==> src/rtl/ecm_output_control_sequencer.sv <==
// ecm_output_control_sequencer
//
// Purpose: walks a per-channel control table out to the output block one
// channel per clock. Dwell_start triggers an APPLY scan, which copies the
// shadow table. Dwell_end triggers a BLANK scan, which writes code 0 to every
// channel. A trigger that arrives during a scan is held in a one-deep pending
// slot, so the scans run back to back.
//
// Optional feature: define ECM_OUTPUT_SEQ_DIFF_ONLY_EN to suppress the write
// strobe for channels whose code would not change. A scan still lasts
// NUM_CHANNELS cycles with this feature enabled.
//
// Ports:
//   i_clk                   sole clock, rising edge
//   i_rst_n                 asynchronous active-low reset
//   i_cfg_valid             shadow-table write strobe
//   i_cfg_channel_index     shadow entry to write
//   i_cfg_control           code: 0 disabled, 1 DDS, 2 DRFM, 3 mixer
//   i_dwell_start           pulse requesting an APPLY scan
//   i_dwell_end             pulse requesting a BLANK scan
//   o_output_valid          control write strobe (registered)
//   o_output_channel_index  channel being written (0 when not valid)
//   o_output_control        code being written (0 when not valid)
//   o_busy                  high while a scan is in progress
//   o_error_overrun         sticky: a trigger was dropped because its
//                           pending slot was already full
//
// state    | meaning
// ---------+-----------------------------------------------------------
// ST_IDLE  | no scan running; a trigger starts a scan at channel 0
// ST_APPLY | emitting shadow[r_cnt]; r_cnt is the channel now on outputs
// ST_BLANK | emitting code 0 for channel r_cnt

module ecm_output_control_sequencer #(
    parameter int NUM_CHANNELS        = 8,
    parameter int CHANNEL_INDEX_WIDTH = $clog2(NUM_CHANNELS),
    parameter int CONTROL_WIDTH       = 2
) (
    input  logic                           i_clk,
    input  logic                           i_rst_n,
    input  logic                           i_cfg_valid,
    input  logic [CHANNEL_INDEX_WIDTH-1:0] i_cfg_channel_index,
    input  logic [CONTROL_WIDTH-1:0]       i_cfg_control,
    input  logic                           i_dwell_start,
    input  logic                           i_dwell_end,
    output logic                           o_output_valid,
    output logic [CHANNEL_INDEX_WIDTH-1:0] o_output_channel_index,
    output logic [CONTROL_WIDTH-1:0]       o_output_control,
    output logic                           o_busy,
    output logic                           o_error_overrun
);

    typedef enum logic [1:0] {
        ST_IDLE  = 2'd0,
        ST_APPLY = 2'd1,
        ST_BLANK = 2'd2
    } state_t;

    localparam logic [CHANNEL_INDEX_WIDTH-1:0] LAST_IDX =
        CHANNEL_INDEX_WIDTH'(NUM_CHANNELS - 1);

    state_t                           r_state, w_state_nx;
    logic [CHANNEL_INDEX_WIDTH-1:0]   r_cnt, w_cnt_nx;
    logic                             r_pend_start, w_pend_start_nx;
    logic                             r_pend_end, w_pend_end_nx;
    logic                             r_err, w_err_nx;

    logic                             w_emit;
    logic                             w_emit_blank;
    logic [CHANNEL_INDEX_WIDTH-1:0]   w_emit_idx;
    logic [CONTROL_WIDTH-1:0]         w_emit_code;
    logic                             w_write_valid;

    logic [CONTROL_WIDTH-1:0]         r_shadow [NUM_CHANNELS];

    logic                             r_out_valid;
    logic [CHANNEL_INDEX_WIDTH-1:0]   r_out_idx;
    logic [CONTROL_WIDTH-1:0]         r_out_ctrl;

    // The emission decided in this cycle is registered at the next edge, so
    // a trigger sampled at edge t puts channel 0 on the outputs at t+1.
    always_comb begin
        w_state_nx      = r_state;
        w_cnt_nx        = r_cnt;
        w_pend_start_nx = r_pend_start;
        w_pend_end_nx   = r_pend_end;
        w_err_nx        = r_err;
        w_emit          = 1'b0;
        w_emit_blank    = 1'b0;
        w_emit_idx      = '0;

        case (r_state)
            ST_IDLE: begin
                // Blanking wins a simultaneous request; the apply waits in
                // the pending slot.
                if (i_dwell_end) begin
                    w_state_nx      = ST_BLANK;
                    w_cnt_nx        = '0;
                    w_emit          = 1'b1;
                    w_emit_blank    = 1'b1;
                    w_pend_start_nx = i_dwell_start;
                end else if (i_dwell_start) begin
                    w_state_nx = ST_APPLY;
                    w_cnt_nx   = '0;
                    w_emit     = 1'b1;
                end
            end
            default: begin
                if (i_dwell_start) begin
                    if (r_pend_start) w_err_nx = 1'b1;
                    else              w_pend_start_nx = 1'b1;
                end
                if (i_dwell_end) begin
                    if (r_pend_end) w_err_nx = 1'b1;
                    else            w_pend_end_nx = 1'b1;
                end

                if (r_cnt != LAST_IDX) begin
                    w_cnt_nx     = r_cnt + 1'b1;
                    w_emit       = 1'b1;
                    w_emit_idx   = w_cnt_nx;
                    w_emit_blank = (r_state == ST_BLANK);
                end else if (w_pend_end_nx) begin
                    // A trigger that arrives on the last channel is treated
                    // as pending, so it also chains with no idle gap.
                    w_state_nx    = ST_BLANK;
                    w_cnt_nx      = '0;
                    w_pend_end_nx = 1'b0;
                    w_emit        = 1'b1;
                    w_emit_blank  = 1'b1;
                end else if (w_pend_start_nx) begin
                    w_state_nx      = ST_APPLY;
                    w_cnt_nx        = '0;
                    w_pend_start_nx = 1'b0;
                    w_emit          = 1'b1;
                end else begin
                    w_state_nx = ST_IDLE;
                    w_cnt_nx   = '0;
                end
            end
        endcase
    end

    // The shadow read happens before the same-edge write lands. A
    // configuration write that races the scan therefore affects only the
    // next scan.
    assign w_emit_code = w_emit_blank ? '0 : r_shadow[w_emit_idx];

`ifdef ECM_OUTPUT_SEQ_DIFF_ONLY_EN
    logic [CONTROL_WIDTH-1:0] r_active [NUM_CHANNELS];

    assign w_write_valid = w_emit && (w_emit_code != r_active[w_emit_idx]);

    always_ff @(posedge i_clk or negedge i_rst_n) begin
        if (!i_rst_n) begin
            for (int i = 0; i < NUM_CHANNELS; i++) r_active[i] <= '0;
        end else if (w_emit) begin
            r_active[w_emit_idx] <= w_emit_code;
        end
    end
`else
    assign w_write_valid = w_emit;
`endif

    always_ff @(posedge i_clk or negedge i_rst_n) begin
        if (!i_rst_n) begin
            for (int i = 0; i < NUM_CHANNELS; i++) r_shadow[i] <= '0;
        end else if (i_cfg_valid) begin
            r_shadow[i_cfg_channel_index] <= i_cfg_control;
        end
    end

    always_ff @(posedge i_clk or negedge i_rst_n) begin
        if (!i_rst_n) begin
            r_state      <= ST_IDLE;
            r_cnt        <= '0;
            r_pend_start <= 1'b0;
            r_pend_end   <= 1'b0;
            r_err        <= 1'b0;
            r_out_valid  <= 1'b0;
            r_out_idx    <= '0;
            r_out_ctrl   <= '0;
        end else begin
            r_state      <= w_state_nx;
            r_cnt        <= w_cnt_nx;
            r_pend_start <= w_pend_start_nx;
            r_pend_end   <= w_pend_end_nx;
            r_err        <= w_err_nx;
            r_out_valid  <= w_write_valid;
            r_out_idx    <= w_write_valid ? w_emit_idx  : '0;
            r_out_ctrl   <= w_write_valid ? w_emit_code : '0;
        end
    end

    assign o_output_valid         = r_out_valid;
    assign o_output_channel_index = r_out_idx;
    assign o_output_control       = r_out_ctrl;
    assign o_busy                 = (r_state != ST_IDLE);
    assign o_error_overrun        = r_err;

endmodule

==> config.mk <==
export PLATFORM = ihp-sg13g2
export DESIGN_NAME = ecm_output_control_sequencer
export DESIGN_NICKNAME = d
export VERILOG_FILES = /design/src/rtl/ecm_output_control_sequencer.sv
export SDC_FILE = /design/constraint.sdc
export NUM_CORES = 1
export LEC_CHECK = 0
export BUFFER_PORTS_ARGS = -buffer_cell sg13g2_buf_2
export CORE_MARGIN = 18
export CORE_UTILIZATION = 45
export CTS_CLUSTER_DIAMETER = 80
export DETAILED_ROUTE_END_ITERATION = 10
export GPL_ROUTABILITY_DRIVEN = 0
export PLACE_DENSITY = 0.8
export SYNTH_ARGS = -nofsm -noshare
export SYNTH_HDL_FRONTEND = slang
export SYNTH_SLANG_ARGS = --single-unit
==> constraint.sdc <==
create_clock -name i_clk -period 0.9 [get_ports i_clk]
set_input_delay 0.135 -clock i_clk [delete_from_list [all_inputs] [get_ports i_clk]]
set_output_delay 0.135 -clock i_clk [all_outputs]
set_load 0.02 [all_outputs]
==> results of run 1 <==
## registers in the layout (all words and copies together) (netlist names)
signal,cells
r_pend_end,1
o_error_overrun,1
o_output_channel_index,3
r_cnt,3
o_output_valid,1
o_output_control,2
r_state,2
r_pend_start,1
r_shadow,16
## placed cells by master, fill, tap and decap left out, drive strengths merged
| cell type | instances |
|---|---|
| mux4 | 2 |
| nor2 | 15 |
| inv | 11 |
| buf | 48 |
| a221oi | 2 |
| mux2 | 16 |
| or2 | 2 |
| nor4 | 2 |
| xnor2 | 1 |
| a21o | 2 |
| o21ai | 8 |
| nand3 | 3 |
| nand2b | 7 |
| dfrbpq | 30 |
| xor2 | 1 |
| a22oi | 3 |
| a21oi | 5 |
| or3 | 6 |
| nand2 | 7 |
## kinds of logic (layout without fill, tap and decap cells)
logic type             count (synthesis)  in the layout
AO/OA/AOI/OAI                         20             20
XOR/XNOR                               2              2
buffers and inverters                 14             59
multiplexers                          18             18
AND/OR/NAND/NOR                       42             42
flip-flops                            30             30
## critical path: cells and delay by family, from the launching register on
family           cells  cell delay [ps]
AND/OR/NAND/NOR      2              280
AO/OA/AOI/OAI        2              290
flip-flops           1              200
## cell type report
type / count / area share
Inverter: 9 / 0.0183
Sequential cell: 30 / 0.480
Clock inverter: 2 / 0.00354
Timing Repair Buffer: 39 / 0.130
Multi-Input combinational cell: 82 / 0.326
Clock buffer: 9 / 0.0425
## how the worst max path moves through the flow
stage / startpoint / endpoint / slack (ps) / cells past startpoint
finish: r_cnt[2]$_DFFE_PN0P_ / o_output_control[0]$_DFF_PN0_ / -10 / 4
detailed placement: r_cnt[2]$_DFFE_PN0P_ / o_output_control[0]$_DFF_PN0_ / -30 / 6
global route: r_cnt[2]$_DFFE_PN0P_ / o_output_control[0]$_DFF_PN0_ / -90 / 4
floorplan: r_cnt[0]$_DFFE_PN0P_ / o_output_control[1]$_DFF_PN0_ / -10 / 5
global placement: r_cnt[2]$_DFFE_PN0P_ / o_output_control[1]$_DFF_PN0_ / 20 / 5
CTS: r_cnt[2]$_DFFE_PN0P_ / o_output_control[0]$_DFF_PN0_ / -10 / 5
## through the flow
stage	cell area [µm²]	utilization
after global routing	3080	0.568
after detailed placement	2840	0.524
after CTS	3000	0.554
after floorplan	2590	-
final	3080	0.568
after global placement	2840	0.524
## per-layer routing
layer / vias to the layer above / wire, µm / global-route usage
Metal5: - / 0 / 0
Metal4: 0 / 41 / 0
Metal3: 16 / 1780 / 0.0783
Metal2: 462 / 2320 / 0.134
Metal1: 554 / - / -
## power groups by stage
stage	Combinational [mW]	Sequential [mW]	Clock, mW
6_report	1.17	2.41	0.672
5_1_grt	1.28	2.44	0.745
4_1_cts	1.14	2.41	0.688
3_5_place_dp	1.11	2.43	0
3_3_place_gp	1.07	2.42	0
2_1_floorplan	0.719	2.46	0
## repair_timing
action                     4_1_cts  5_1_grt
setup buffers                    2        3
hold endpoints to repair         0        0
gates resized for setup          3       10
hold buffers                     0        0
setup endpoints to repair        3        6
pin swaps                        7        6
==> impl_metrics.py, run 1 <==
metrics = {
    "pwr": {
        "p_leak_nw": 167,
        "switching_share": 0.230,
        "switching_power_mw": 0.980,
        "clockPowerShare": 0.158,
        "seqPwrFrac": 0.567,
        "peakVddDrop_uv": 12300,
        "p_comb_frac": 0.275,
        "p_int_mw": 3.27,
        "p_total_mw": 4.25,
        "p_per_area_mw_per_mm2": 1380,
    },
    "grt": {
        "grt-ovfl-total": 0,
        "grt_pass1_wl_um": 6830,
        "grt_usage": 0.0514,
        "grt_max_degree": 9,
        "grt_antenna_before_repair": 0,
        "grt_pass1_vias": 1110,
    },
    "critical_path": {
        "slowest_delay_ps": 200,
        "required_ps": 970,
        "worst-path-max-fanout": 4,
        "critPathLaunchType": "flip-flop",
        "worst_ep_arrival_time_ps": 980,
        "path_class": "flip-flop to flip-flop",
        "crit_path_end_kind": "flip-flop",
        "worstReg2RegStart": "r_cnt[2]$_DFFE_PN0P_",
        "r2r_slack_ps": -10,
        "path_cells": "nand3_1 -> o21ai_1 -> a22oi_1 -> nor4_2",
        "slowest_stage": "dfrbpq_2",
        "r2r-end": "o_output_control[0]$_DFF_PN0_",
        "worstRegToRegCells": 4,
    },
    "worst_hold_path": {
        "hold_class": "input port to flip-flop",
        "min_path_cells": 3,
        "hold_start": "i_dwell_start",
        "min_to": "r_pend_start$_DFFE_PN0P_",
    },
    "yosys": {
        "synth_xor_area_frac": 0.0113,
        "yosys_warnings": 1,
        "ys_top_cells_by_area": "dfrbpq_1 (57%), mux2_1 (11%), nor2_1 (4.2%), mux4_1 (3.0%), o21ai_1 (2.8%)",
        "yosys.area_share.simple": 0.152,
        "syn_nets": 136,
        "synth_comb_area_leader": "simple AND/OR/NAND/NOR gates",
        "avgSynthCellArea_um2": 20.5,
        "synth_top_cell_area_share": 0.570,
        "synth_mux_area_frac": 0.142,
        "yosysMostFrequentCell": "dfrbpq_1",
        "synth-seq-cells": 30,
        "syn-cell-area_mm2": 0.00258,
        "synth_area_leader_cell": "dfrbpq_1",
        "synth_cells": 126,
        "synth-seq-area-share": 0.570,
        "synth-compound-area-share": 0.0794,
        "synth_ff_type": "dfrbpq_1",
        "synth_cell_types": 21,
        "synth_common_cells": "dfrbpq_1 (30), mux2_1 (16), nor2_1 (15)",
    },
    "route": {
        "vias": 1032,
        "wl_per_cell_um": 24.2,
        "avgViaCountPerCell": 6.04,
        "drt_iter0_markers": 41,
        "drcViolationCount": 0,
        "dr.pass1.iters": 4,
        "wirelength_um": 4140,
        "drt.antenna.violating_nets": 0,
    },
    "floorplanning": {
        "die_w_um": 112,
        "start_util": 0.477,
        "core_mm2": 0.00541,
        "io_pins": 18,
        "row_count": 19,
        "die_h_um": 112,
        "die-area_mm2": 0.0125,
        "tapcell.inserted": 0,
    },
    "placed_design": {
        "port_buffers": 17,
        "place_ws_ps": -28.7,
        "dp_hpwl_um": 3290,
        "placedCellCount": 155,
    },
    "sta": {
        "holdWs_ps": 120,
        "drv_fanout": 0,
        "tightest_slew_ps": 222,
        "worst_slack_ps": -12.1,
        "slew_headroom": 0.911,
        "slew_violations": 0,
        "period_share": 1.01,
        "hold_viol_final": 0,
        "max_clock_freq_mhz": 1100,
        "rsz0062_at_grt": "yes",
        "setup_violations": 2,
        "fin_crit_ps": 912,
        "worst_clock_skew_ps": 4.00,
        "setup_tns_ps": -17.2,
    },
    "cells_and_area": {
        "instances_no_fill": 171,
        "synthToLayoutAreaGrowth_pct": 19.2,
        "layout.nets": 181,
        "seq_area_mm2": 0.00148,
        "multi_input_area_mm2": 0.00100,
        "num_antenna_cells": 0,
        "fillCellCount": 285,
        "final_layout_size_suffix_gt1_frac": 0.263,
    },
    "run": {
        "max-cap-violations": 0,
    },
    "clock_tree": {
        "cts.sinks": 30,
        "clk_latency_ps": 210,
        "path_clk_slew_ps": 40,
        "cts_made_buffers": 9,
        "h-tree-depth": 3,
        "clock_path_buffers": 2,
        "cts_tree": "built",
        "ctsRootBufferMaster": "buf_4",
    },
    "outcome": {
        "status": "finished with violations",
        "violations": "negative setup slack",
    },
}
Note: power is estimated with default switching activity, not from simulation.
==> run 2, diff against run 1 <==
--- a/config.mk
+++ b/config.mk
@@ -11,6 +11,7 @@
 export CTS_CLUSTER_DIAMETER = 80
 export DETAILED_ROUTE_END_ITERATION = 10
 export GPL_ROUTABILITY_DRIVEN = 0
+export HOLD_SLACK_MARGIN = 0.12
 export PLACE_DENSITY = 0.8
 export SYNTH_ARGS = -nofsm -noshare
 export SYNTH_HDL_FRONTEND = slang
==> run 2 against run 1 <==
Against the previous run:
- the flow still finishes with violations (negative setup slack)
- sequential power hardly changed
- flip-flop and latch count stayed put
- die area stayed put
- maximum frequency is 0.44% higher
- non-clock buffer count is 1 higher
- global-route usage hardly changed
- hold slack better by 25 ps
- sequential share of layout area is 0.31 points lower
- critical path depth stayed put
- clock power hardly changed
- critical endpoint unchanged
==> impl_metrics.py, run 2 (same netlist as run 1, synthesis figures left out) <==
metrics = {
    "outcome": {
        "status": "finished with violations",
        "violations": "negative setup slack",
    },
    "floorplanning": {
        "die-area_mm2": 0.0125,
        "die_h_um": 112,
        "core_mm2": 0.00541,
        "start_util": 0.477,
        "io_pins": 18,
        "row_count": 19,
        "die_w_um": 112,
        "tapcell.inserted": 0,
    },
    "grt": {
        "grt_pass1_wl_um": 6850,
        "grt-ovfl-total": 0,
        "grt_max_degree": 9,
        "grt_antenna_before_repair": 0,
        "grt_usage": 0.0515,
        "grt_pass1_vias": 1113,
    },
    "clock_tree": {
        "clock_path_buffers": 2,
        "cts.sinks": 30,
        "path_clk_slew_ps": 40,
        "cts_made_buffers": 9,
        "cts_tree": "built",
        "h-tree-depth": 3,
        "clk_latency_ps": 210,
        "ctsRootBufferMaster": "buf_4",
    },
    "critical_path": {
        "worstReg2RegStart": "r_cnt[2]$_DFFE_PN0P_",
        "worstRegToRegCells": 4,
        "r2r-end": "o_output_control[0]$_DFF_PN0_",
        "path_class": "flip-flop to flip-flop",
        "critPathLaunchType": "flip-flop",
        "worst_ep_arrival_time_ps": 980,
        "crit_path_end_kind": "flip-flop",
        "r2r_slack_ps": -8,
        "path_cells": "nand3_1 -> o21ai_1 -> a22oi_1 -> nor4_2",
        "slowest_stage": "dfrbpq_2",
        "slowest_delay_ps": 200,
        "required_ps": 970,
        "worst-path-max-fanout": 4,
        "critPathTopFamily": "compound AO/OA/AOI/OAI gates",
        "worst-path-buf-inv": 0,
    },
    "placed_design": {
        "placed_area_mm2": 0.00284,
        "dp_hpwl_um": 3290,
        "place_ws_ps": -28.7,
        "port_buffers": 17,
        "placedCellCount": 155,
    },
    "sta": {
        "fin_crit_ps": 908,
        "drv_fanout": 0,
        "period_share": 1.01,
        "holdWs_ps": 145,
        "max_clock_freq_mhz": 1100,
        "slew_headroom": 0.910,
        "worst_slack_ps": -8.10,
        "slew_violations": 0,
        "rsz0062_at_grt": "yes",
        "worst_clock_skew_ps": 4.00,
        "hold_viol_final": 0,
        "setup_violations": 2,
        "tightest_slew_ps": 227,
    },
    "pwr": {
        "p_per_area_mw_per_mm2": 1380,
        "peakVddDrop_uv": 12300,
        "p_leak_nw": 166,
    },
    "route": {
        "wirelength_um": 4170,
        "metal2Wirelength_um": 2360,
        "wl_metal4_um": 55,
        "dr.pass1.iters": 4,
        "metal3WireLength_um": 1760,
        "vias": 1039,
        "drt_iter0_markers": 41,
        "drcViolationCount": 0,
        "avgViaCountPerCell": 6.04,
        "drt.antenna.violating_nets": 0,
        "wl_per_cell_um": 24.2,
    },
    "worst_hold_path": {
        "hold_class": "input port to async pin",
    },
    "cells_and_area": {
        "multi_input_area_mm2": 0.00101,
        "largest-register": "r_shadow",
        "synthToLayoutAreaGrowth_pct": 20.0,
        "final_layout_size_suffix_gt1_frac": 0.267,
        "fillCellCount": 282,
        "layout.nets": 182,
        "largest_reg_flops": 16,
        "seq_area_mm2": 0.00148,
        "instances_no_fill": 172,
        "final_common_cell": "dfrbpq_1",
        "finalInstanceArea_mm2": 0.00310,
        "num_antenna_cells": 0,
        "layout_common_cells": "dfrbpq_1 (27), buf_2 (20), mux2_1 (16), buf_1 (14), nor2_1 (13)",
    },
    "run": {
        "max-cap-violations": 0,
    },
}
[run 2: layer usage]
| metal | share of wire | track usage |
|---|---|---|
| Metal2 | 0.57 | 0.135 |
| Metal3 | 0.42 | 0.0783 |
| Metal4 | 0.013 | 0 |
| Metal5 | 0 | 0 |
[run 2: where the power goes]
group | switching, mW | internal (mW) | total (mW)
Sequential | 0.125 | 2.29 | 2.41
Combinational | 0.555 | 0.618 | 1.17
Clock | 0.303 | 0.371 | 0.674
[run 2: how the worst max path moves through the flow]
stage,depth (start not counted),endpoint,startpoint
4_1_cts,5,o_output_control[0]$_DFF_PN0_,r_cnt[2]$_DFFE_PN0P_
2_1_floorplan,5,o_output_control[1]$_DFF_PN0_,r_cnt[0]$_DFFE_PN0P_
5_1_grt,4,o_output_control[0]$_DFF_PN0_,r_cnt[2]$_DFFE_PN0P_
6_report,4,o_output_control[0]$_DFF_PN0_,r_cnt[2]$_DFFE_PN0P_
3_5_place_dp,6,o_output_control[0]$_DFF_PN0_,r_cnt[2]$_DFFE_PN0P_
3_3_place_gp,5,o_output_control[1]$_DFF_PN0_,r_cnt[2]$_DFFE_PN0P_
[run 2: repair_timing]
item                                   in CTS  in global routing
endpoints found under the hold margin       1                  0
setup endpoints to repair                   3                  8
hold buffers                                1                  0
pin swaps                                   7                  6
setup buffers                               2                  3
resized for setup                           3                 11
[run 2: area by class of cell]
cell class,instances,area share
repair buffers,40,0.135
clock buffers,9,0.0422
inverters,9,0.0182
clock inverters,2,0.00352
flip-flops and latches,30,0.477
multi-input cells,82,0.325
[run 2: per-stage QoR]
stage / total power [mW] / util / TNS [ps]
after global placement: 3.49 / 0.524 / 0
after floorplan: 3.18 / - / -18.0
after detailed placement: 3.54 / 0.524 / -29.4
after global routing: 4.48 / 0.572 / -210
final: 4.26 / 0.572 / -9.09
after CTS: 4.24 / 0.557 / -14.8
[run 2: worst register-to-register path, delay by kind of cell, from the launching register on]
| kind | cells | stage delay, ps |
|---|---|---|
| AOI/OAI and AO/OA | 2 | 290 |
| and+or+nand+nor | 2 | 280 |
| DFF | 1 | 200 |
